**config.mk**
```make
export PLATFORM = ihp-sg13g2
export DESIGN_NAME = pipe_stage_buf
export DESIGN_NICKNAME = d
export VERILOG_FILES = /design/src/rtl/pipe_pkg.sv /design/src/rtl/pipe_entry_reg.sv /design/src/rtl/pipe_stage_buf.sv
export SDC_FILE = /design/constraint.sdc
export NUM_CORES = 1
export LEC_CHECK = 0
export ABC_AREA = 0
export ABC_CLOCK_PERIOD_IN_PS = 6400
export BUFFER_PORTS_ARGS = -buffer_cell sg13g2_buf_2
export CAP_MARGIN = 10
export CORE_MARGIN = 20
export CORE_UTILIZATION = 34
export CTS_CLUSTER_SIZE = 8
export DETAILED_ROUTE_END_ITERATION = 7
export MAX_ROUTING_LAYER = Metal4
export SLEW_MARGIN = 40
export SYNTH_ARGS = -nofsm -noshare
export SYNTH_HDL_FRONTEND = slang
export SYNTH_HIERARCHICAL = 1
export SYNTH_SLANG_ARGS = --single-unit
```
**constraint.sdc**
```tcl
create_clock -name clk -period 6.4 [get_ports clk]
set_input_delay 0 -clock clk [delete_from_list [all_inputs] [get_ports clk]]
set_output_delay 0 -clock clk [all_outputs]
set_load 0.02 [all_outputs]
```
**src/rtl/pipe_pkg.sv**
```systemverilog
// Shared types and ID/EX control-bundle layout for the inter-stage pipeline registers.
// The optional performance counters in pipe_stage_buf are enabled by defining PIPE_STAGE_PERF_EN.
package pipe_pkg;

  typedef enum logic [1:0] {
    EMPTY = 2'd0,
    ONE   = 2'd1,
    TWO   = 2'd2
  } state_e;

  localparam int unsigned IDEX_DATA_W = 160;
  localparam int unsigned IDEX_CTRL_W = 17;

  // ID/EX control bundle field map, LSB first
  localparam int unsigned ALUOP_OFF    = 0;
  localparam int unsigned ALUOP_W      = 4;
  localparam int unsigned ALUSRC2_OFF  = 4;
  localparam int unsigned ALUSRC1_OFF  = 5;
  localparam int unsigned MEMTOREG_OFF = 6;
  localparam int unsigned MEMTOREG_W   = 2;
  localparam int unsigned MEMWRITE_OFF = 8;
  localparam int unsigned MEMREAD_OFF  = 9;
  localparam int unsigned REGDST_OFF   = 10;
  localparam int unsigned REGDST_W     = 2;
  localparam int unsigned REGWRITE_OFF = 12;
  localparam int unsigned BRANCH_OFF   = 13;
  localparam int unsigned PCSRC_OFF    = 14;
  localparam int unsigned PCSRC_W      = 3;

  localparam logic [IDEX_CTRL_W-1:0] IDEX_CTRL_NOP = '0;

endpackage

```
**src/rtl/pipe_entry_reg.sv**
```systemverilog
// One buffer slot: data, control and valid bit with load and clear.
// Clear invalidates the slot and zeroes control but leaves data untouched.
module pipe_entry_reg #(
  parameter int unsigned DATA_W = 160,
  parameter int unsigned CTRL_W = 17
) (
  input  logic              clk,
  input  logic              reset,
  input  logic              i_load,
  input  logic              i_clear,
  input  logic [DATA_W-1:0] i_data,
  input  logic [CTRL_W-1:0] i_ctrl,
  output logic              o_valid,
  output logic [DATA_W-1:0] o_data,
  output logic [CTRL_W-1:0] o_ctrl
);

  logic              r_valid;
  logic [DATA_W-1:0] r_data;
  logic [CTRL_W-1:0] r_ctrl;

  always_ff @(posedge clk or posedge reset) begin
    if (reset) begin
      r_valid <= 1'b0;
      r_data  <= '0;
      r_ctrl  <= '0;
    end else if (i_clear) begin
      r_valid <= 1'b0;
      r_ctrl  <= '0;
    end else if (i_load) begin
      r_valid <= 1'b1;
      r_data  <= i_data;
      r_ctrl  <= i_ctrl;
    end
  end

  assign o_valid = r_valid;
  assign o_data  = r_data;
  assign o_ctrl  = r_ctrl;

endmodule

```
**src/rtl/pipe_stage_buf.sv**
```systemverilog
// Inter-stage pipeline register: 2-entry skid buffer with registered in_ready and synchronous flush.
// Define PIPE_STAGE_PERF_EN to add stall_cnt / flush_cnt outputs.
module pipe_stage_buf
  import pipe_pkg::*;
#(
  parameter int unsigned DATA_W = IDEX_DATA_W,
  parameter int unsigned CTRL_W = IDEX_CTRL_W
) (
  input  logic              clk,
  input  logic              reset,
  input  logic              flush,
  input  logic              in_valid,
  output logic              in_ready,
  input  logic [DATA_W-1:0] in_data,
  input  logic [CTRL_W-1:0] in_ctrl,
  output logic              out_valid,
  input  logic              out_ready,
  output logic [DATA_W-1:0] out_data,
  output logic [CTRL_W-1:0] out_ctrl
`ifdef PIPE_STAGE_PERF_EN
  ,
  output logic [31:0]       stall_cnt,
  output logic [15:0]       flush_cnt
`endif
);

  state_e r_state;
  state_e w_next;
  logic   r_in_ready;

  logic w_push, w_pop;
  logic w_main_load, w_main_clear, w_skid_load, w_skid_clear;

  logic              w_main_valid, w_skid_valid;
  logic [DATA_W-1:0] w_main_q_data, w_skid_q_data, w_main_d_data;
  logic [CTRL_W-1:0] w_main_q_ctrl, w_skid_q_ctrl, w_main_d_ctrl;

  assign w_push = in_valid & r_in_ready;
  assign w_pop  = w_main_valid & out_ready;

  always_ff @(posedge clk or posedge reset) begin
    if (reset) begin
      r_state    <= EMPTY;
      r_in_ready <= 1'b1;
    end else begin
      r_state    <= w_next;
      r_in_ready <= (w_next != TWO);
    end
  end

  always_comb begin
    w_next       = r_state;
    w_main_load  = 1'b0;
    w_main_clear = 1'b0;
    w_skid_load  = 1'b0;
    w_skid_clear = 1'b0;
    if (flush) begin
      w_next       = EMPTY;
      w_main_clear = 1'b1;
      w_skid_clear = 1'b1;
    end else begin
      case (r_state)
        EMPTY: begin
          if (w_push) begin
            w_main_load = 1'b1;
            w_next      = ONE;
          end
        end
        ONE: begin
          if (w_push && w_pop) begin
            w_main_load = 1'b1;
          end else if (w_push) begin
            w_skid_load = 1'b1;
            w_next      = TWO;
          end else if (w_pop) begin
            w_main_clear = 1'b1;
            w_next       = EMPTY;
          end
        end
        TWO: begin
          if (w_pop) begin
            w_main_load  = 1'b1;
            w_skid_clear = 1'b1;
            w_next       = ONE;
          end
        end
        default: begin
          w_next       = EMPTY;
          w_main_clear = 1'b1;
          w_skid_clear = 1'b1;
        end
      endcase
    end
  end

  // The skid slot is only ever valid in TWO, so its valid bit picks the main-entry source
  assign w_main_d_data = w_skid_valid ? w_skid_q_data : in_data;
  assign w_main_d_ctrl = w_skid_valid ? w_skid_q_ctrl : in_ctrl;

  pipe_entry_reg #(
    .DATA_W (DATA_W),
    .CTRL_W (CTRL_W)
  ) u_main (
    .clk     (clk),
    .reset   (reset),
    .i_load  (w_main_load),
    .i_clear (w_main_clear),
    .i_data  (w_main_d_data),
    .i_ctrl  (w_main_d_ctrl),
    .o_valid (w_main_valid),
    .o_data  (w_main_q_data),
    .o_ctrl  (w_main_q_ctrl)
  );

  pipe_entry_reg #(
    .DATA_W (DATA_W),
    .CTRL_W (CTRL_W)
  ) u_skid (
    .clk     (clk),
    .reset   (reset),
    .i_load  (w_skid_load),
    .i_clear (w_skid_clear),
    .i_data  (in_data),
    .i_ctrl  (in_ctrl),
    .o_valid (w_skid_valid),
    .o_data  (w_skid_q_data),
    .o_ctrl  (w_skid_q_ctrl)
  );

  assign in_ready  = r_in_ready;
  assign out_valid = w_main_valid;
  assign out_data  = w_main_q_data;
  assign out_ctrl  = w_main_valid ? w_main_q_ctrl : '0;

`ifdef PIPE_STAGE_PERF_EN
  logic [31:0] r_stall_cnt;
  logic [15:0] r_flush_cnt;

  always_ff @(posedge clk or posedge reset) begin
    if (reset) begin
      r_stall_cnt <= '0;
      r_flush_cnt <= '0;
    end else begin
      if (w_main_valid && !out_ready) r_stall_cnt <= r_stall_cnt + 32'd1;
      if (flush)                      r_flush_cnt <= r_flush_cnt + 16'd1;
    end
  end

  assign stall_cnt = r_stall_cnt;
  assign flush_cnt = r_flush_cnt;
`endif

endmodule

```
==> results of run 1 <==
metrics by stage:
step,hold slack [ns],instances,util,power (uW)
after floorplan,0.0889,1079,-,4880
after global placement,0.179,1521,0.375,5310
after detailed placement,0.176,1521,0.375,5320
after CTS,0.0242,1760,0.440,7360
after global routing,0.0473,1760,0.440,7560
final,0.0825,1760,0.440,7320
metal layers:
metal	vias up	part of all wire	global-route usage	wire [microns]
Metal1	5470	-	-	-
Metal3	81	0.49	0.122	30200
Metal4	0	0.0069	0	424
Metal2	5028	0.50	0.157	30800
Metal5	-	0	-	0
path summary, 6_finish.rpt:
path | start | endpoint | slack (ns)
worst max-delay path | r_state[0]$_DFF_PP0_ | u_main/o_data[93]$_DFFE_PP0P_ | 3.67
worst min-delay path | in_valid | in_ready$_DFF_PP1_ | 0.08
worst max register to register | r_state[0]$_DFF_PP0_ | u_main/o_data[93]$_DFFE_PP0P_ | 3.67
worst min register to register | u_skid/o_ctrl[13]$_DFFE_PP0P_ | u_skid/o_ctrl[13]$_DFFE_PP0P_ | 0.30
max in group asynchronous | reset | u_skid/o_data[91]$_DFFE_PP0P_ | 4.40
min in group asynchronous | reset | u_skid/o_data[19]$_DFFE_PP0P_ | 0.39
layout by cell type (no fill, tap or decap):
master / count
or2_1: 1
dlygate4sd3_1: 181
nand2_2: 1
nor2b_2: 3
a221oi_1: 2
nor3_1: 1
inv_4: 1
nand2b_1: 37
nor2_1: 4
dfrbpq_1: 359
buf_2: 360
and3_1: 1
and2_1: 18
a21oi_1: 37
buf_1: 154
nand2_1: 35
nand3_1: 2
a21o_1: 1
buf_16: 57
mux2_1: 497
inv_1: 5
o21ai_1: 3
power by group through the flow:
stage / logic [uW] / registers, uW / clock network (uW)
final: 1160 / 4210 / 1960
after detailed placement: 1100 / 4220 / 0
after floorplan: 522 / 4360 / 0
after global routing: 1250 / 4260 / 2060
after global placement: 1090 / 4220 / 0
after CTS: 1170 / 4210 / 1980
cell families after synthesis:
kind of cell | Yosys count
buf+inv | 77
simple gates | 103
flops | 359
mux | 497
compound gates | 43
sequential cells by signal, summed over array words and instances, names as in the netlist:
name / count
u_skid/o_valid: 1
u_skid/o_data: 160
u_skid/o_ctrl: 17
r_state: 2
u_main/o_ctrl: 17
u_main/o_valid: 1
u_main/o_data: 160
in_ready: 1
cell type report:
| class | count | area [sq um] | share of cell area |
|---|---|---|---|
| clock buffer | 57 | 2590 | 0.0683 |
| clock inverter | 1 | 5.44 | 0.000144 |
| inverter | 5 | 32.7 | 0.000863 |
| multi-input combinational | 643 | 10300 | 0.272 |
| sequential | 359 | 17600 | 0.465 |
| timing repair buffer | 695 | 7340 | 0.194 |
what timing repair did:
item                                    CTS  global route
hold endpoints to repair                339             0
endpoints found under the setup margin    0             0
hold buffers                            181             0
critical path, delay by kind of cell (launching register included):
family                 cells  cell delay [ns]
buffers and inverters      6             1.33
AND/OR/NAND/NOR            3             0.63
flip-flops                 1             0.22
multiplexers               1             0.22
AO/OA/AOI/OAI              1             0.21
==> impl_metrics.ini, run 1 <==
[status]
outcome = complete, no violations

[sta]
fin_crit_ns = 2.73
relSlewSlack = 0.883
drv_fanout = 0
slew_violations = 0
finalSetupViolCount = 0
fmax_ghz = 0.366
fin_crit_sh = 0.427
worst_pin_slew_ns = 0.293
fin_skew_ns = 0.00547
finalHoldViolations = 0
finalSetupTns_ns = 0
rsz0062_at_grt = false
fin_ws_ns = 3.67

[floorplanning]
start_util = 0.347
tap_cells = 0
rows = 77
die_width_microns = 336
dieArea_sq_um = 113000
core_region_area_sq_um = 86100
ios = 361
die_h_microns = 336

[synth]
synth_area_sq_um = 29800
synth-xor-area-share = 0
yosys-top-cells-count = mux2_1, dfrbpq_1, a21oi_1, nand2b_1, nand2_1
ys_types = 23
synthCells = 1079
synth_compound_area_frac = 0.0136
synth-simple-area-share = 0.0295
synth.mux.area_fraction = 0.302
synth_warnings = 5
synthTopCellsByArea = dfrbpq_1, mux2_1, buf_16, buf_8, a21oi_1
synth_top_cell_area_share = 0.589
syn-mean-instance-area_sq_um = 27.7
seq_area_frac_synth = 0.589
syn-num-nets = 1261
synth.most_common_cell = mux2_1
ys.flop_type = dfrbpq_1
yosysTopAreaCell = dfrbpq_1
synth.ff_latch_count = 359
synth_comb_area_leader = multiplexers

[global_route]
grt_max_degree = 9
grt_pass1_vias = 12000
grt-ovfl-total = 0
grt_pass1_wl_microns = 90500
gr-usage-all-layers = 0.0955
antenna_found_initial = 0

[cts]
cts_buffer_depth = 3
cts.clk_slew.worst_paths_ns = 0.03
worstSkewPairLatency_ns = 0.28
cts.htree.levels = 3
post_cts.repair.setup_buffers = 0
cts_tree = built
numCtsBuffers = 54
cts.sinks = 359
cts_root_buf = buf_16
cts_resized = 0

[pwr]
peakVddDrop_mv = 2.20
clock_power_share = 0.267
p_int_uw = 5900
power.density_nw_per_um2 = 194
p_switching_uw = 1420
leakagePower_uw = 3.36
comb_power_share = 0.159
switching_share = 0.194
p_seq_frac = 0.574

[placed_design]
detailed_place.area_sq_um = 32300
place_congestion = 0.717
port_buffers = 360
dp_hpwl_microns = 46700
pre_cts_slack_ns = 3.68

[drt]
viasPerCell = 6.01
drc = 0
num_vias = 10600
ant_nets = 0
first_pass_iters = 4
wl_per_cell_microns = 34.9
wl_microns = 61400
dr.first_iter.drc_count = 339

[setup_path]
worstPathArrival_ns = 2.89
cpPeakStageDelay_ns = 0.34
worstPathRequired_ns = 6.56
crit_type = reg -> reg
crit_top_cell = buf_1
cp_slowest_cell = nor2b_2
worstPathMaxFanout = 8
path_cells = nand2b_1 -> or2_1 -> a21oi_1 -> nor2b_2 -> buf_1 -> buf_1 -> buf_1 -> buf_1 -> buf_1 -> buf_1 -> mux2_1
start_kind = flip-flop
critPathCaptureType = flip-flop
ff2ff_path_depth = 11

[final_layout]
n_antenna_cell = 0
final_area_sq_um = 37900
nNetsFinal = 1940
drive_above_1_share = 0.240
synthToLayoutAreaGrowth_pct = 26.9
nFillCells = 4747

[min_path]
hp-class = in -> reg
whs_path_depth = 4

[run]
maxCapViolations = 0
(Power assumes the default switching activity.)
==> run 2: changes to the inputs <==
- ABC_CLOCK_PERIOD_IN_PS: 6400 -> 2780
- clock period: 6.4 -> 2.78 ns (I/O delays scaled with it)
==> run 2 against run 1 <==
Net effect: non-clock buffer count up 12; critical endpoint is now u_main/o_data[81]$_DFFE_PP0P_; combinational power up 130%; final area up 0.52%; critical path type unchanged; sequential cell count unchanged; worst setup slack worse by 2.8 ns; sequential share of layout area down 0.24 points; largest cell class unchanged.
==> impl_metrics.ini, run 2 (same netlist as run 1, synthesis figures left out) <==
[status]
outcome = complete, no violations

[final_layout]
nFillCells = 4752
drive_above_1_share = 0.249
final_area_sq_um = 38000
nNetsFinal = 1952
n_antenna_cell = 0
regArea_sq_um = 17600
finalNonFillerCells = 1772
multiInputGateArea_sq_um = 10300
layout_commonest_cell = mux2_1
synthToLayoutAreaGrowth_pct = 27.5
layout_common_cells = mux2_1, buf_2, dfrbpq_1

[setup_path]
critPathLaunch = r_state[0]$_DFF_PP0_
worstPathRequired_ns = 2.94
path_cells = nand2b_1 -> or2_1 -> a21oi_1 -> nor2b_2 -> buf_8 -> buf_4 -> buf_1 -> mux2_1
cpPeakStageDelay_ns = 0.39
cp_slowest_cell = nor2b_2
start_kind = flip-flop
worstPathMaxFanout = 8
crit_buf_inv = 3
critPathCaptureType = flip-flop
worstPathArrival_ns = 2.12
r2r-start = r_state[0]$_DFF_PP0_
crit_family = simple AND/OR/NAND/NOR gates
crit_type = reg -> reg

[drt]
dr.first_iter.drc_count = 326
ant_nets = 0
wl_per_cell_microns = 35.1
first_pass_iters = 4
drc = 0
viasPerCell = 5.94
wl_microns = 62100
num_vias = 10500

[run]
maxCapViolations = 0

[cts]
cts_resized = 0
cts_root_buf = buf_16
hold_buffers = 181
post_cts.repair.setup_buffers = 0
cts.clk_slew.worst_paths_ns = 0.03
cts.htree.levels = 3
numCtsBuffers = 54
worstSkewPairLatency_ns = 0.28
cts.sinks = 359
cts_tree = built
cts_buffer_depth = 3

[sta]
finalSetupTns_ns = 0
rsz0062_at_grt = false
worst_pin_slew_ns = 0.349
relSlewSlack = 0.861
slew_violations = 0
fmax_ghz = 0.511
fin_crit_ns = 1.96
drv_fanout = 0
fin_hold_ws_ns = 0.0779
fin_crit_sh = 0.705
fin_skew_ns = 0.0108
finalHoldViolations = 0
finalSetupViolCount = 0

[floorplanning]
ios = 361
die_h_microns = 336
tap_cells = 0
dieArea_sq_um = 113000
core_region_area_sq_um = 86100
die_width_microns = 336
start_util = 0.347
rows = 77

[global_route]
grt_pass1_wl_microns = 91000
grt-ovfl-total = 0
gr-usage-all-layers = 0.0967
grt_max_degree = 9
antenna_found_initial = 0
grt_pass1_vias = 11900

[pwr]
power.density_nw_per_um2 = 443
leakagePower_uw = 3.35
finalPower_uw = 16900
peakVddDrop_mv = 4.36

[min_path]
hp-class = in -> reg
hp-start = in_valid

[placed_design]
dp_hpwl_microns = 47500
place_congestion = 0.708
port_buffers = 360
detailed_place.area_sq_um = 32500
post-place-cells = 1533
[run 2: routing by layer]
layer,track usage,routed length [microns],vias to the layer above
Metal1,-,-,5498
Metal2,0.162,31900,4936
Metal3,0.121,29700,86
Metal4,0.000527,501,0
Metal5,-,0,-
[run 2: cell type report]
class	instances	area share
sequential	359	0.462
clock buffer	57	0.0680
timing repair buffer	707	0.198
clock inverter	1	0.000143
multi-input combinational	643	0.271
inverter	5	0.000954
[run 2: stage by stage]
stage           util  setup slack, ns
6_report       0.442            0.821
4_1_cts        0.442            0.769
5_1_grt        0.442            0.625
3_5_place_dp   0.378            0.792
3_3_place_gp   0.378            0.835
2_1_floorplan      -             1.03
[run 2: power by group]
group          switching, uW  internal (uW)
combinational           1170           1500
sequential               567           9110
clock                   1530           2980
[run 2: final timing paths]
path / to / slack [ns] / depth (start not counted)
max in group asynchronous: u_main/o_data[53]$_DFFE_PP0P_ / 1.47 / 6
max reg2reg: u_main/o_data[81]$_DFFE_PP0P_ / 0.82 / 8
min in group asynchronous: r_state[0]$_DFF_PP0_ / 0.41 / 3
max: u_main/o_data[81]$_DFFE_PP0P_ / 0.82 / 8
min reg2reg: u_main/o_ctrl[0]$_DFFE_PP0P_ / 0.30 / 2
min: r_state[1]$_DFF_PP0_ / 0.08 / 4
[run 2: worst reg2reg max path, delay by kind of cell, from the launching register on]
kind                   cells  stage delay, ns
DFF                        1            0.22
buffers and inverters      3            0.53
muxes                      1            0.22
AOI/OAI and AO/OA          1            0.19
and+or+nand+nor            3            0.66
==> run 3: changes to the inputs <==
- ABC_CLOCK_PERIOD_IN_PS: 2780 -> 2000
- clock period: 2.78 -> 2 ns (I/O delays scaled with it)
==> run 3 against run 2 <==
Net effect: critical path depth is 1 lower; non-clock buffer count grew 8; utilization is 0.18 points higher; sequential share of layout area is 0.18 points lower; via count rose by 0.48%; largest power group unchanged.
==> impl_metrics.ini, run 3 (same netlist as run 1, synthesis figures left out) <==
[status]
outcome = complete, no violations

[sta]
fin_ws_ns = 0.297
slew_violations = 0
fin_crit_ns = 1.70
worst_pin_slew_ns = 0.347
fin_hold_ws_ns = 0.0706
rsz0062_at_grt = false
fin_skew_ns = 0.00652
relSlewSlack = 0.861
fin_crit_sh = 0.852
finalSetupViolCount = 0
finalSetupTns_ns = 0
fmax_ghz = 0.587
finalHoldViolations = 0
drv_fanout = 0

[drt]
metal4WireLength_microns = 751
num_vias = 10600
metal3_length_microns = 29700
first_pass_iters = 6
drc = 0
dr.first_iter.drc_count = 355
wl_metal2_microns = 31500
wl_microns = 61900
ant_nets = 0
viasPerCell = 5.94
wl_per_cell_microns = 34.8

[pwr]
p_seq_frac = 0.573
peakVddDrop_mv = 8.65
leakagePower_uw = 3.34
clock_power_share = 0.267
switching_share = 0.194
p_switching_uw = 4550
p_int_uw = 18900
power.density_nw_per_um2 = 614
comb_power_share = 0.160

[global_route]
antenna_found_initial = 0
gr-usage-all-layers = 0.0965
grt_pass1_wl_microns = 91100
busiest_layer = Metal2
grt_use_metal4 = 0.000828
grt_pass1_vias = 12200
grt_max_degree = 9
grt.metal3_usage = 0.122
gr-usage-metal2 = 0.160
grt-ovfl-total = 0

[setup_path]
worstPathMaxFanout = 8
critPathLaunch = r_state[0]$_DFF_PP0_
start_kind = flip-flop
critPathCaptureType = flip-flop
r2r-start = r_state[0]$_DFF_PP0_
worstPathArrival_ns = 1.86
crit_type = reg -> reg
worstPathRequired_ns = 2.16

[min_path]
hp-start = in_valid
hp-class = in -> reg

[floorplanning]
rows = 77
ios = 361
tap_cells = 0
start_util = 0.347
core_region_area_sq_um = 86100
die_width_microns = 336
dieArea_sq_um = 113000
die_h_microns = 336

[placed_design]
place_congestion = 0.714
detailed_place.area_sq_um = 32700
dp_hpwl_microns = 47200
port_buffers = 360
pre_cts_slack_ns = 0.263

[final_layout]
multiInputGateArea_sq_um = 10300
synthToLayoutAreaGrowth_pct = 28.0
post-route-util = 0.444
layout_common_cells = mux2_1, buf_2, dfrbpq_1
final_area_sq_um = 38200
n_antenna_cell = 0
regArea_sq_um = 17600
drive_above_1_share = 0.261
nNetsFinal = 1960
layout_commonest_cell = mux2_1
nFillCells = 4744

[cts]
cts_resized = 0
numCtsBuffers = 54
cts.clk_slew.worst_paths_ns = 0.03
cts_root_buf = buf_16
worstSkewPairLatency_ns = 0.28
cts_buffer_depth = 3
cts.htree.levels = 3
cts.sinks = 359
post_cts.repair.setup_buffers = 0
cts_tree = built

[run]
maxCapViolations = 0
## run 3: cell types whose count changed in the layout (fill, tap and decap cells not counted)
cell	delta
buf_1	-15
buf_8	+3
buf_4	+3
dlygate4sd3_1	-1
buf_2	+18
## run 3: layout make-up
type / instances / share of cell area
repair buffers: 715 / 0.201
multi-input cells: 643 / 0.270
flip-flops and latches: 359 / 0.460
clock buffers: 57 / 0.0677
inverters: 5 / 0.000950
clock inverters: 1 / 0.000142
## run 3: critical path: stages (launching register included)
cell,delay [ns]
dfrbpq_1,0.22
nand2b_1,0.14
or2_1,0.14
a21oi_1,0.12
nor2b_2,0.29
buf_4,0.21
buf_1,0.24
mux2_1,0.22
## run 3: path summary, 6_finish.rpt
kind | end | slack, ns | cells after the start
max | u_main/o_data[114]$_DFFE_PP0P_ | 0.30 | 7
min reg2reg | u_skid/o_ctrl[0]$_DFFE_PP0P_ | 0.30 | 2
min | in_ready$_DFF_PP1_ | 0.07 | 4
max reg2reg | u_main/o_data[114]$_DFFE_PP0P_ | 0.30 | 7
min in group asynchronous | r_state[0]$_DFF_PP0_ | 0.43 | 3
max in group asynchronous | u_skid/o_data[71]$_DFFE_PP0P_ | 0.81 | 6
## run 3: per-layer routing
layer,vias to the layer above,share of wire
Metal5,-,0
Metal4,0,0.012
Metal3,87,0.48
Metal2,4968,0.51
Metal1,5515,-
## run 3: per-stage QoR
stage          cells  total power [uW]
2_1_floorplan   1079             15600
3_3_place_gp    1542             17000
3_5_place_dp    1542             17100
4_1_cts         1780             23600
5_1_grt         1780             24200
6_report        1780             23500
## run 3: what timing repair did
action / in CTS / in global routing
endpoints found under the setup margin: 0 / 0
hold endpoints to repair: 336 / 0
hold buffers: 180 / 0
## run 3: power groups by stage
| stage | logic (uW) | registers (uW) | clock network (uW) |
|---|---|---|---|
| 2_1_floorplan | 1670 | 13900 | 0 |
| 3_3_place_gp | 3520 | 13500 | 0 |
| 3_5_place_dp | 3570 | 13500 | 0 |
| 4_1_cts | 3780 | 13500 | 6350 |
| 5_1_grt | 4030 | 13600 | 6600 |
| 6_report | 3750 | 13400 | 6270 |
